**config.mk**
```make
export PLATFORM = asap7
export DESIGN_NAME = regress_ctrl
export DESIGN_NICKNAME = d
export VERILOG_FILES = /design/src/rtl/regress_ctrl.sv
export SDC_FILE = /design/constraint.sdc
export NUM_CORES = 1
export LEC_CHECK = 0
export BUFFER_PORTS_ARGS = -buffer_cell BUFx2_ASAP7_75t_R
export CAP_MARGIN = 20
export CORE_MARGIN = 1
export CORE_UTILIZATION = 50
export CORNER = TC
export CTS_BUF_LIST = BUFx16f_ASAP7_75t_R
export CTS_CLUSTER_DIAMETER = 25
export CTS_CLUSTER_SIZE = 20
export DETAILED_ROUTE_END_ITERATION = 8
export GPL_TIMING_DRIVEN = 1
export HOLD_SLACK_MARGIN = 2.0
export PLACE_DENSITY_LB_ADDON = 0.1
export SLEW_MARGIN = 20
export SYNTH_ARGS = -nofsm -noshare
export SYNTH_HDL_FRONTEND = slang
export SYNTH_SLANG_ARGS = --single-unit
```
**constraint.sdc**
```tcl
# times in ps, capacitances in fF
create_clock -name Clk -period 470 [get_ports Clk]
set_input_delay 70.5 -clock Clk [delete_from_list [all_inputs] [get_ports Clk]]
set_output_delay 70.5 -clock Clk [all_outputs]
set_load 1 [all_outputs]
```
**src/rtl/regress_ctrl.sv**
```systemverilog
// Run controller for reference-vs-autogen datapath regressions: sequences a
// stimulus run, compares every lane LATENCY cycles after each vector, and reports errors.
module regress_ctrl #(
    parameter int DATAWIDTH   = 32,
    parameter int NUM_OUTS    = 2,
    parameter int LATENCY     = 2,
    parameter int NUM_VECTORS = 1000,
    parameter int ERR_CNT_W   = 16
) (
    input  logic                          Clk,
    input  logic                          Rst,
    input  logic                          Start,
    input  logic [NUM_OUTS*DATAWIDTH-1:0] Meas,
    input  logic [NUM_OUTS*DATAWIDTH-1:0] Ref,
    output logic                          StimEn,
    output logic                          Busy,
    output logic                          Done,
    output logic                          Pass,
    output logic [ERR_CNT_W-1:0]          ErrCnt,
    output logic [31:0]                   FirstErrIdx,
    output logic [NUM_OUTS-1:0]           FirstErrMask,
    output logic [NUM_OUTS-1:0]           ErrPulse
);

    typedef enum logic [1:0] {
        S_IDLE,
        S_RUN,
        S_DRAIN,
        S_DONE
    } state_e;

    localparam logic [31:0] LAST_VEC   = 32'(NUM_VECTORS - 1);
    localparam logic [31:0] LAST_DRAIN = 32'(LATENCY - 1);

    state_e                 state_q, state_d;
    logic [31:0]            cnt_q, cnt_d;
    logic                   run_clear;
    logic                   stim_en;

    logic [LATENCY-1:0]     vld_q, vld_d;
    logic                   cmp_valid;
    logic [NUM_OUTS-1:0]    lane_mis;
    logic [31:0]            cmp_idx_q, cmp_idx_d;
    logic [ERR_CNT_W-1:0]   err_cnt_q, err_cnt_d;
    logic [31:0]            first_idx_q, first_idx_d;
    logic [NUM_OUTS-1:0]    first_mask_q, first_mask_d;
    logic [NUM_OUTS-1:0]    err_pulse_q, err_pulse_d;

    // cnt_q is the vector index in RUN and the elapsed-cycle count in DRAIN.
    always_comb begin
        // NOTE: every always_comb output gets a default first so no path leaves it unassigned (no latch).
        state_d   = state_q;
        cnt_d     = cnt_q;
        run_clear = 1'b0;
        stim_en   = 1'b0;
        case (state_q)
            S_IDLE, S_DONE: begin
                if (Start) begin
                    state_d   = S_RUN;
                    cnt_d     = '0;
                    run_clear = 1'b1;
                end
            end
            S_RUN: begin
                stim_en = 1'b1;
                if (cnt_q == LAST_VEC) begin
                    state_d = S_DRAIN;
                    cnt_d   = '0;
                end else begin
                    cnt_d = cnt_q + 32'd1;
                end
            end
            S_DRAIN: begin
                if (cnt_q == LAST_DRAIN) begin
                    state_d = S_DONE;
                    cnt_d   = '0;
                end else begin
                    cnt_d = cnt_q + 32'd1;
                end
            end
            default: begin
                state_d = S_IDLE;
                cnt_d   = '0;
            end
        endcase
    end

    always_comb begin
        vld_d[0] = stim_en;
        for (int i = 1; i < LATENCY; i++) begin
            vld_d[i] = vld_q[i-1];
        end
        for (int n = 0; n < NUM_OUTS; n++) begin
            lane_mis[n] = (Meas[n*DATAWIDTH +: DATAWIDTH] != Ref[n*DATAWIDTH +: DATAWIDTH]);
        end
    end

    assign cmp_valid = vld_q[LATENCY-1];

    // The pipe is empty whenever run_clear fires, so clear and compare never collide.
    always_comb begin
        cmp_idx_d    = cmp_idx_q;
        err_cnt_d    = err_cnt_q;
        first_idx_d  = first_idx_q;
        first_mask_d = first_mask_q;
        err_pulse_d  = cmp_valid ? lane_mis : '0;
        if (run_clear) begin
            cmp_idx_d    = '0;
            err_cnt_d    = '0;
            first_idx_d  = '0;
            first_mask_d = '0;
        end else if (cmp_valid) begin
            cmp_idx_d = cmp_idx_q + 32'd1;
            if (|lane_mis) begin
                if (err_cnt_q == '0) begin
                    first_idx_d  = cmp_idx_q;
                    first_mask_d = lane_mis;
                end
                if (err_cnt_q != '1) begin
                    err_cnt_d = err_cnt_q + ERR_CNT_W'(1);
                end
            end
        end
    end

    // NOTE: reset is synchronous here, so Rst is simply the highest-priority branch on the clock edge.
    always_ff @(posedge Clk) begin
        if (Rst) begin
            state_q      <= S_IDLE;
            cnt_q        <= '0;
            vld_q        <= '0;
            cmp_idx_q    <= '0;
            err_cnt_q    <= '0;
            first_idx_q  <= '0;
            first_mask_q <= '0;
            err_pulse_q  <= '0;
        end else begin
            // NOTE: non-blocking assignments so every register samples pre-edge values.
            state_q      <= state_d;
            cnt_q        <= cnt_d;
            vld_q        <= vld_d;
            cmp_idx_q    <= cmp_idx_d;
            err_cnt_q    <= err_cnt_d;
            first_idx_q  <= first_idx_d;
            first_mask_q <= first_mask_d;
            err_pulse_q  <= err_pulse_d;
        end
    end

    assign StimEn       = stim_en;
    assign Busy         = (state_q == S_RUN) || (state_q == S_DRAIN);
    assign Done         = (state_q == S_DONE);
    assign Pass         = Done && (err_cnt_q == '0);
    assign ErrCnt       = err_cnt_q;
    assign FirstErrIdx  = first_idx_q;
    assign FirstErrMask = first_mask_q;
    assign ErrPulse     = err_pulse_q;

endmodule

```
==> results.ini, run 1 <==
[routing]
wire_per_inst_um=1.80
drc=0
totalWireLength_mm=1.77
dr.first_iter.drc_count=165
vias=6589
postRouteAntennaNets=0
via_per_inst=6.69
dr.pass1.iters=4

[cts]
numCtsBuffers=17
cts.path.max_buffers=2
clockRootBuffer=BUFx16f
cts_tree=built
cts_resized=0
cts.sinks=120
cts_post_setup_buffers_inserted=0
insertion_delay_ps=60
clk_pin_slew_ps=11
cts_hold_buf=0
htree_levels=4

[logic_synthesis]
yosysUniqueCellTypes=28
syn-num-nets=820
synth_area_leaders=DFFHQNx1 38%, XNOR2x2 12%, NAND2x1 6.2%
ys_ff_latch=120
synth_flop_cell=DFFHQNx1
yosysTopAreaCellShare=0.385
async_reset_ff_frac=0
ys_warn_count=1
synth_area_um2=90.9
synth_top_area_cell=DFFHQNx1
seq_area_frac_synth=0.385
synthTopCellsByCount=120 x DFFHQNx1, 94 x INVx1, 70 x XNOR2x2, 64 x NAND2x1, 62 x AND3x1
synthCells=689
yosysMostFrequentCell=DFFHQNx1
syn_area_per_cell_um2=0.132

[sta]
period_share=0.883
final-hold-violation-count=0
slew_headroom=0.466
worst_slew_pin_slew_ps=171
setup_viol=0
finClkSkew_ps=6.47
rsz0062_at_grt=false
fmax_mhz=2410
maxSlewViolCount=0
period_needed_ps=415
tns_ps=0

[setup_path]
critPathKind=register to register
critPathLaunchType=register
cp_data_required_time_ps=512
arrival_ps=457
endpoint_kind=register
reg2reg_slack_ps=55
crit_fanout=8

[finish]
final_area_um2=113
fillCellCount=964
drive_gt1_frac=0.453
final_nets=1005
num_antenna_cells=0
area_delta_synth_final_pct=24.8

[die]
core_area_um2=178
fp.dieW_um=15.5
initial_utilization=0.511
ioPinCount=187
dieHeight_um=15.5
design.die.area_um2=240
rows=49

[placement]
dp_hpwl_mm=1.37
gp_congestion=0.577
placed_cell_area_um2=106
port_buffers=186

[pwr]
vdd_ir_drop_max_mv=4.03
leakage_uw=0.109
design_power_total_uw=1020
pwr_density_cell_nw_per_um2=9000

[global_route]
grt_pass1_vias=6534
grtUsageTotal=0.0910
grt_pass1_wl_mm=2.91
overflow=0
grt_max_degree=69

[flow_run]
drv_cap=0

[run_status]
status=completed

[worst_hold_path]
hold_path.class=primary input to register

==> layer usage <==
metal | part of all wire | vias up | routed length (um) | global-route usage
M7 | 0 | - | 0 | 0
M6 | 0 | 0 | 0 | 0
M5 | 0.068 | 0 | 120 | 0.0434
M4 | 0.094 | 126 | 166 | 0.0442
M3 | 0.48 | 360 | 841 | 0.174
M2 | 0.36 | 3404 | 640 | 0.187
M1 | - | 2699 | - | -
==> metrics by stage <==
| step | util | worst slack (ps) | hold slack, ps | std cells |
|---|---|---|---|---|
| 4_1_cts | 0.638 | 54.9 | 32.1 | 985 |
| 5_1_grt | 0.638 | 43.7 | 33.4 | 985 |
| 2_1_floorplan | - | 69.8 | 47.7 | 689 |
| 6_report | 0.638 | 55.0 | 34.5 | 985 |
| 3_3_place_gp | 0.596 | 62.5 | 51.2 | 953 |
| 3_5_place_dp | 0.596 | 58.5 | 50.9 | 953 |
==> kinds of logic after synthesis <==
family / count (synthesis) / synth area share
compound gates: 85 / 0.107
xor+xnor: 95 / 0.168
buf+inv: 120 / 0.0669
flops: 120 / 0.385
simple gates: 269 / 0.274
==> flip-flops by register name (all words and copies together), names as in the netlist <==
signal / flops
ErrPulse: 2
vld_q: 2
state_q: 2
ErrCnt: 16
cmp_idx_q: 32
cnt_q: 32
FirstErrIdx: 32
FirstErrMask: 2
==> final cells by class <==
cell class                      count  area [um^2]  area share
Clock buffer                       20         6.42      0.0565
Clock inverter                     12         1.04     0.00912
Inverter                           94         4.11      0.0362
Multi-Input combinational cell    449         49.9       0.439
Sequential cell                   120         35.0       0.308
Tap cell                           98         2.86      0.0252
Timing Repair Buffer              192         14.2       0.125
==> cells in the final DEF (no fill, tap or decap) <==
cell type	Yosys	layout
OA21x2	8	8
AND5x1	9	9
OR4x2	1	1
AO211x2	1	1
OA211x2	42	42
INVx5	0	3
INVx2	0	2
BUFx16f	0	20
INVx6	0	3
AND2x2	15	15
INVx1	94	95
AND4x1	22	22
OR2x2	18	18
INVx3	0	3
BUFx2	25	186
DFFHQNx1	120	120
OR4x1	13	13
NOR2x1	11	11
AO21x1	16	16
NAND2x1	64	64
AOI221x1	1	1
XNOR2x1	1	1
AO221x1	1	1
AND3x1	62	62
BUFx3	0	4
OR5x1	11	11
AOI211x1	3	3
XOR2x2	24	24
AOI21x1	3	3
OR3x1	40	40
NAND3x1	3	3
XNOR2x2	70	70
OAI21x1	10	10
BUFx6f	1	2
==> report_power, final <==
group	leakage (uW)	switching, uW	internal [uW]	total (uW)
registers	0.0263	15.4	337	352
logic	0.0708	108	102	210
clock network	0.0114	158	302	459
==> path summary, 6_finish.rpt <==
check / startpoint / endpoint / depth (start not counted)
max: cmp_idx_q[0] / cmp_idx_q[29] / 7
min: Rst / vld_q[1] / 2
max reg2reg: cmp_idx_q[0] / cmp_idx_q[29] / 7
min reg2reg: vld_q[0] / vld_q[1] / 1
==> worst max-delay path, cell delays in order (launching register included) <==
cell and delay, ps:
DFFHQNx1 61, OR4x2 62, OR5x1 67, OR4x1 62
OR4x1 56, OR4x1 48, NAND2x1 13, OA211x2 27
Power figures use the tool's default switching activity.
==> run 2, diff against run 1 <==
--- a/config.mk
+++ b/config.mk
@@ -8,7 +8,7 @@
 export BUFFER_PORTS_ARGS = -buffer_cell BUFx2_ASAP7_75t_R
 export CAP_MARGIN = 20
 export CORE_MARGIN = 1
-export CORE_UTILIZATION = 50
+export CORE_UTILIZATION = 49
 export CORNER = TC
 export CTS_BUF_LIST = BUFx16f_ASAP7_75t_R
 export CTS_CLUSTER_DIAMETER = 25
==> constraint.sdc (replaced) <==
# times in ps, capacitances in fF
create_clock -name Clk -period 353 [get_ports Clk]
set_input_delay 52.95 -clock Clk [delete_from_list [all_inputs] [get_ports Clk]]
set_output_delay 52.95 -clock Clk [all_outputs]
set_load 1 [all_outputs]
==> run 2 against run 1 <==
  * Clock power grew 22%
  * Non-clock buffer count increased by 46
  * Total power up 29%
  * Fmax is 20% higher
  * First-iteration DRC count down 37%
  * Worst hold slack worse by 20 ps
  * Worst setup slack got worse by 47 ps
  * Combinational power grew 41%
  * Clock skew shrank 0.11 ps
  * Critical path depth stayed put
  * Largest cell class unchanged
==> results.ini, run 2 (synthesis results as in run 1) <==
[flow_run]
drv_cap=0

[cts]
cts_hold_buf=0
cts.path.max_buffers=2
cts_resized=0
insertion_delay_ps=58
numCtsBuffers=17
cts_tree=built
clk_pin_slew_ps=10
htree_levels=4
clockRootBuffer=BUFx16f
cts.sinks=120

[setup_path]
critPathBufInv=0
critPathLaunchType=register
path_cells=OR4x2, OR5x1, OR4x1, OR4x1, OR4x1, NAND2x1, OA211x2
crit_fanout=4
cp_num_cells=7
slowest_stage=OR5x1
cp_top_family=simple AND/OR/NAND/NOR gates
endpoint_kind=register
r2r_start=cmp_idx_q[2]
r2r_cells=7
worstSetupStartpoint=cmp_idx_q[2]
critPathKind=register to register
cp_data_required_time_ps=395
arrival_ps=387
cpPeakStageDelay_ps=56
path_common_cell=OR4x1

[die]
fp.dieW_um=15.6
initial_utilization=0.497
ioPinCount=187
dieHeight_um=15.6
rows=50
core_area_um2=183
design.die.area_um2=244

[sta]
setup_viol=0
period_needed_ps=345
final-hold-violation-count=0
fmax_mhz=2900
maxSlewViolCount=0
worst_slew_pin_slew_ps=110
period_share=0.977
slew_headroom=0.658
tns_ps=0
finClkSkew_ps=6.36

[routing]
drt-m2-wl_um=657
dr.first_iter.drc_count=104
postRouteAntennaNets=0
wl_m3_um=826
dr.pass1.iters=4
m4WireLength_um=182
totalWireLength_mm=1.80
wire_per_inst_um=1.75
via_per_inst=6.49
drc=0
vias=6688

[worst_hold_path]
hold_path_startpoint=Rst
worstHoldPathCells=2
hold_path.class=primary input to register

[finish]
drive_gt1_frac=0.478
final_area_um2=117
mostFrequentLayoutCells=186 x BUFx2, 120 x DFFHQNx1, 97 x INVx1, 70 x XNOR2x2, 64 x NAND2x1
num_antenna_cells=0
area_delta_synth_final_pct=28.7
final_common_cell=BUFx2
final_nets=1051

[global_route]
grt_pass1_wl_mm=2.94
grt_max_degree=40
grtUsageTotal=0.0907
grt_pass1_vias=6886
overflow=0

[placement]
gp_congestion=0.549
placed_cell_area_um2=110
port_buffers=186
dp_hpwl_mm=1.45

[pwr]
vdd_ir_drop_max_mv=6.76
design_power_total_uw=1320
leakage_uw=0.117
pwr_density_cell_nw_per_um2=11300

[run_status]
status=completed

-- run 2: cell count changes in the layout (fill, tap and decap cells not counted), sizes merged --
| cell | change |
|---|---|
| BUF | +45 |
| INV | -1 |
-- run 2: routing by layer --
| metal | GRT usage | vias to the layer above | share of wire |
|---|---|---|---|
| M7 | 0 | - | 0 |
| M6 | 0 | 0 | 0 |
| M5 | 0.0495 | 0 | 0.075 |
| M4 | 0.0454 | 112 | 0.10 |
| M3 | 0.174 | 369 | 0.46 |
| M2 | 0.179 | 3419 | 0.36 |
| M1 | - | 2788 | - |
-- run 2: what timing repair did --
item | in CTS | in global routing
endpoints found under the hold margin | 0 | 0
endpoints found under the setup margin | 1 | 7
setup buffers | 1 | 2
pin swaps | 4 | 2
-- run 2: power by group --
part | internal (uW) | total [uW] | leakage [uW] | switching [uW]
clock | 374 | 561 | 0.0103 | 188
sequential | 449 | 463 | 0.0263 | 14.6
combinational | 145 | 296 | 0.0804 | 151
-- run 2: final cells by class --
cell class	instances	area, um^2
Multi-Input combinational cell	449	49.9
Sequential cell	120	35.0
Clock inverter	11	0.656
Clock buffer	19	6.09
Inverter	94	4.11
Fill cell	988	66.0
Timing Repair Buffer	238	18.3
Tap cell	100	2.92
-- run 2: worst reg2reg max path, stage by stage (launching register included) --
cell and delay, ps:
DFFHQNx1 52, OR4x2 49, OR5x1 56, OR4x1 49, OR4x1 45, OR4x1 40
NAND2x1 13, OA211x2 28
-- run 2: final timing paths --
| check | to | slack, ps |
|---|---|---|
| setup / recovery | cmp_idx_q[29] | 8 |
| hold / removal | vld_q[1] | 15 |
| setup reg to reg | cmp_idx_q[29] | 8 |
| hold reg to reg | vld_q[1] | 49 |
-- run 2: stage by stage --
stage          instances  worst slack [ps]   util  hold WS [ps]
5_1_grt             1031            -0.417  0.639          14.2
2_1_floorplan        689             -47.1      -          47.7
4_1_cts             1029             -1.96  0.638          11.7
6_report            1031              8.27  0.639          14.8
3_3_place_gp         998             -5.17  0.601          49.7
3_5_place_dp         998             -6.04  0.601          49.9
==> run 3, diff against run 2 <==
--- a/config.mk
+++ b/config.mk
@@ -5,10 +5,11 @@
 export SDC_FILE = /design/constraint.sdc
 export NUM_CORES = 1
 export LEC_CHECK = 0
+export ABC_AREA = 1
 export BUFFER_PORTS_ARGS = -buffer_cell BUFx2_ASAP7_75t_R
 export CAP_MARGIN = 20
 export CORE_MARGIN = 1
-export CORE_UTILIZATION = 49
+export CORE_UTILIZATION = 50
 export CORNER = TC
 export CTS_BUF_LIST = BUFx16f_ASAP7_75t_R
 export CTS_CLUSTER_DIAMETER = 25
==> run 3 against run 2 <==
  * Area after synthesis grew 36%
  * Synthesized cell count grew 45%
  * Clock skew grew 2.1 ps
  * Final area grew 28%
  * Sequential cell count is the same
  * Sequential power shrank 6.7%
  * Die area grew 29%
  * Sequential share of layout area shrank 6.5 points
  * First-iteration DRC count shrank 18%
  * Critical endpoint is now cnt_q[17]
  * Critical path type unchanged
  * Non-clock buffer count shrank 19
==> results.ini, run 3 <==
[run_status]
status=completed

[sta]
maxSlewViolCount=0
finClkSkew_ps=8.44
rsz0062_at_grt=false
period_needed_ps=332
setup_viol=0
tns_ps=0
worst_slew_pin_slew_ps=114
slew_headroom=0.645
final-hold-violation-count=0
period_share=0.941
fmax_mhz=3010
fin_hold_ws_ps=18.0

[setup_path]
r2r_start=state_q[1]
cpPeakStageDelay_ps=69
critPathLaunchType=register
path_cells=INVx2, NAND2x1, AND2x4, INVx4, NOR2x2, NOR3x1, NAND2x1, NOR2x1, NAND2x1, AND3x4
critPathBufInv=2
reg2reg_slack_ps=21
cp_data_required_time_ps=400
endpoint_kind=register
cp_top_family=simple AND/OR/NAND/NOR gates
critPathKind=register to register
r2r_cells=10
slowest_stage=DFFHQNx1
crit_fanout=8
r2r_end=cnt_q[17]
path_common_cell=NAND2x1
arrival_ps=380

[global_route]
overflow=0
grt_pass1_wl_mm=3.79
grtUsageTotal=0.0897
grt_pass1_vias=8400
grt_max_degree=35

[logic_synthesis]
ys_ff_latch=120
synth_area_leaders=DFFHQNx1 28%, XOR2x2 9.5%, NOR2x1 8.1%
ys_warn_count=1
synth_area_um2=124
yosysMostFrequentCell=INVx1
yosysUniqueCellTypes=34
synth_flop_cell=DFFHQNx1
syn_area_per_cell_um2=0.123
async_reset_ff_frac=0
syn-num-nets=1132
seq_area_frac_synth=0.283
synthCells=1001
synthTopCellsByCount=136 x INVx1, 120 x DFFHQNx1, 115 x NOR2x1, 104 x NAND2x1, 73 x XOR2x2
synth_top_area_cell=DFFHQNx1
yosysTopAreaCellShare=0.283

[cts]
cts.sinks=120
cts.path.max_buffers=2
clockRootBuffer=BUFx16f
clk_pin_slew_ps=12
cts_post_setup_buffers_inserted=0
numCtsBuffers=17
htree_levels=4
insertion_delay_ps=62
cts_tree=built

[die]
ioPinCount=187
dieHeight_um=17.7
design.die.area_um2=314
fp.dieW_um=17.7
core_area_um2=241
initial_utilization=0.513
rows=57

[placement]
dp_cells=1295
dp_hpwl_mm=1.86
gp_congestion=0.556
port_buffers=186

[routing]
dr.pass1.iters=3
drc=0
postRouteAntennaNets=0
totalWireLength_mm=2.28
via_per_inst=6.43
vias=8527
wire_per_inst_um=1.72
dr.first_iter.drc_count=85

[pwr]
vdd_ir_drop_max_mv=6.30
netSwitchingPower_uw=432
leakage_uw=0.136
pwr_density_cell_nw_per_um2=9140
design_power_total_uw=1370
seqPwrFrac=0.316
share_comb_of_total_power=0.236
clock_power_share=0.448
intPower_uw=934
sw_frac_of_total=0.316

[worst_hold_path]
hold_path.class=primary input to register
worstHoldPathCells=2
hold_path_startpoint=Rst
min_to=state_q[0]

[finish]
fin_util=0.620
num_antenna_cells=0
multi_input_area_um2=79.4
mostFrequentLayoutCells=186 x BUFx2, 135 x INVx1, 120 x DFFHQNx1, 115 x NOR2x1, 103 x NAND2x1
instances_no_fill=1327
area_delta_synth_final_pct=21.0
final_common_cell=BUFx2
seq_area_um2=35.0
fillCellCount=1307
final_nets=1331
drive_gt1_frac=0.350

[flow_run]
drv_cap=0

run 3: changes by cell type after synthesis, moves of 35 or more:
| cell | change |
|---|---|
| OAI21x1 | +47 |
| NOR2x1 | +104 |
| XNOR2x2 | -51 |
| XOR2x2 | +49 |
| INVx1 | +42 |
| OA211x2 | -41 |
| NAND2x1 | +40 |
| AOI21x1 | +61 |
| NAND3x1 | +50 |
| OR3x1 | -35 |
run 3: final cells by class:
cell class | instances | share of cell area
clock inverter | 14 | 0.0175
multi-input combinational | 701 | 0.531
inverter | 141 | 0.0423
timing repair buffer | 219 | 0.114
clock buffer | 18 | 0.0386
sequential | 120 | 0.234
tap | 114 | 0.0222
run 3: worst register-to-register path, stage delays in order, from the launching register on:
cell and delay (ps):
DFFHQNx1 69, INVx2 15, NAND2x1 22, AND2x4 30, INVx4 12, NOR2x2 31, NOR3x1 42, NAND2x1 27
NOR2x1 26, NAND2x1 19, AND3x4 28
run 3: repair_timing:
action                     4_1_cts  5_1_grt
setup endpoints to repair        0        3
gates resized for setup          0        2
hold buffers                     0        0
run 3: worst max-delay path by stage:
stage,start,cells after the start,end
after global routing,state_q[1],10,cnt_q[17]
after global placement,cnt_q[0],9,cnt_q[13]
after detailed placement,cnt_q[0],9,cnt_q[13]
after CTS,cnt_q[0],10,cnt_q[14]
after floorplan,state_q[1],10,cnt_q[20]
final,state_q[1],10,cnt_q[17]
run 3: cell families after synthesis:
group | after synthesis | share of synthesized area
flip-flops | 120 | 0.283
AO/OA/AOI/OAI | 162 | 0.146
AND/OR/NAND/NOR | 447 | 0.375
XOR/XNOR | 92 | 0.119
buffers and inverters | 180 | 0.0758
run 3: through the flow:
stage	setup WS [ps]	instance area (um^2)
after detailed placement	13.8	141
after floorplan	21.0	124
after CTS	11.6	149
final	20.9	150
after global placement	18.6	141
after global routing	3.18	150
run 3: per-layer routing:
layer | track usage | up-vias | wire length [um]
M1 | - | 3626 | -
M2 | 0.196 | 4408 | 893
M3 | 0.175 | 359 | 1090
M4 | 0.0305 | 134 | 165
M5 | 0.0388 | 0 | 136
M6 | 0 | 0 | 0
M7 | 0 | - | 0
run 3: power groups by stage:
stage	clock, uW	combinational [uW]	sequential, uW
after CTS	617	326	432
after global routing	631	339	432
after detailed placement	0	326	442
after global placement	0	324	442
after floorplan	0	252	441
final	612	323	432
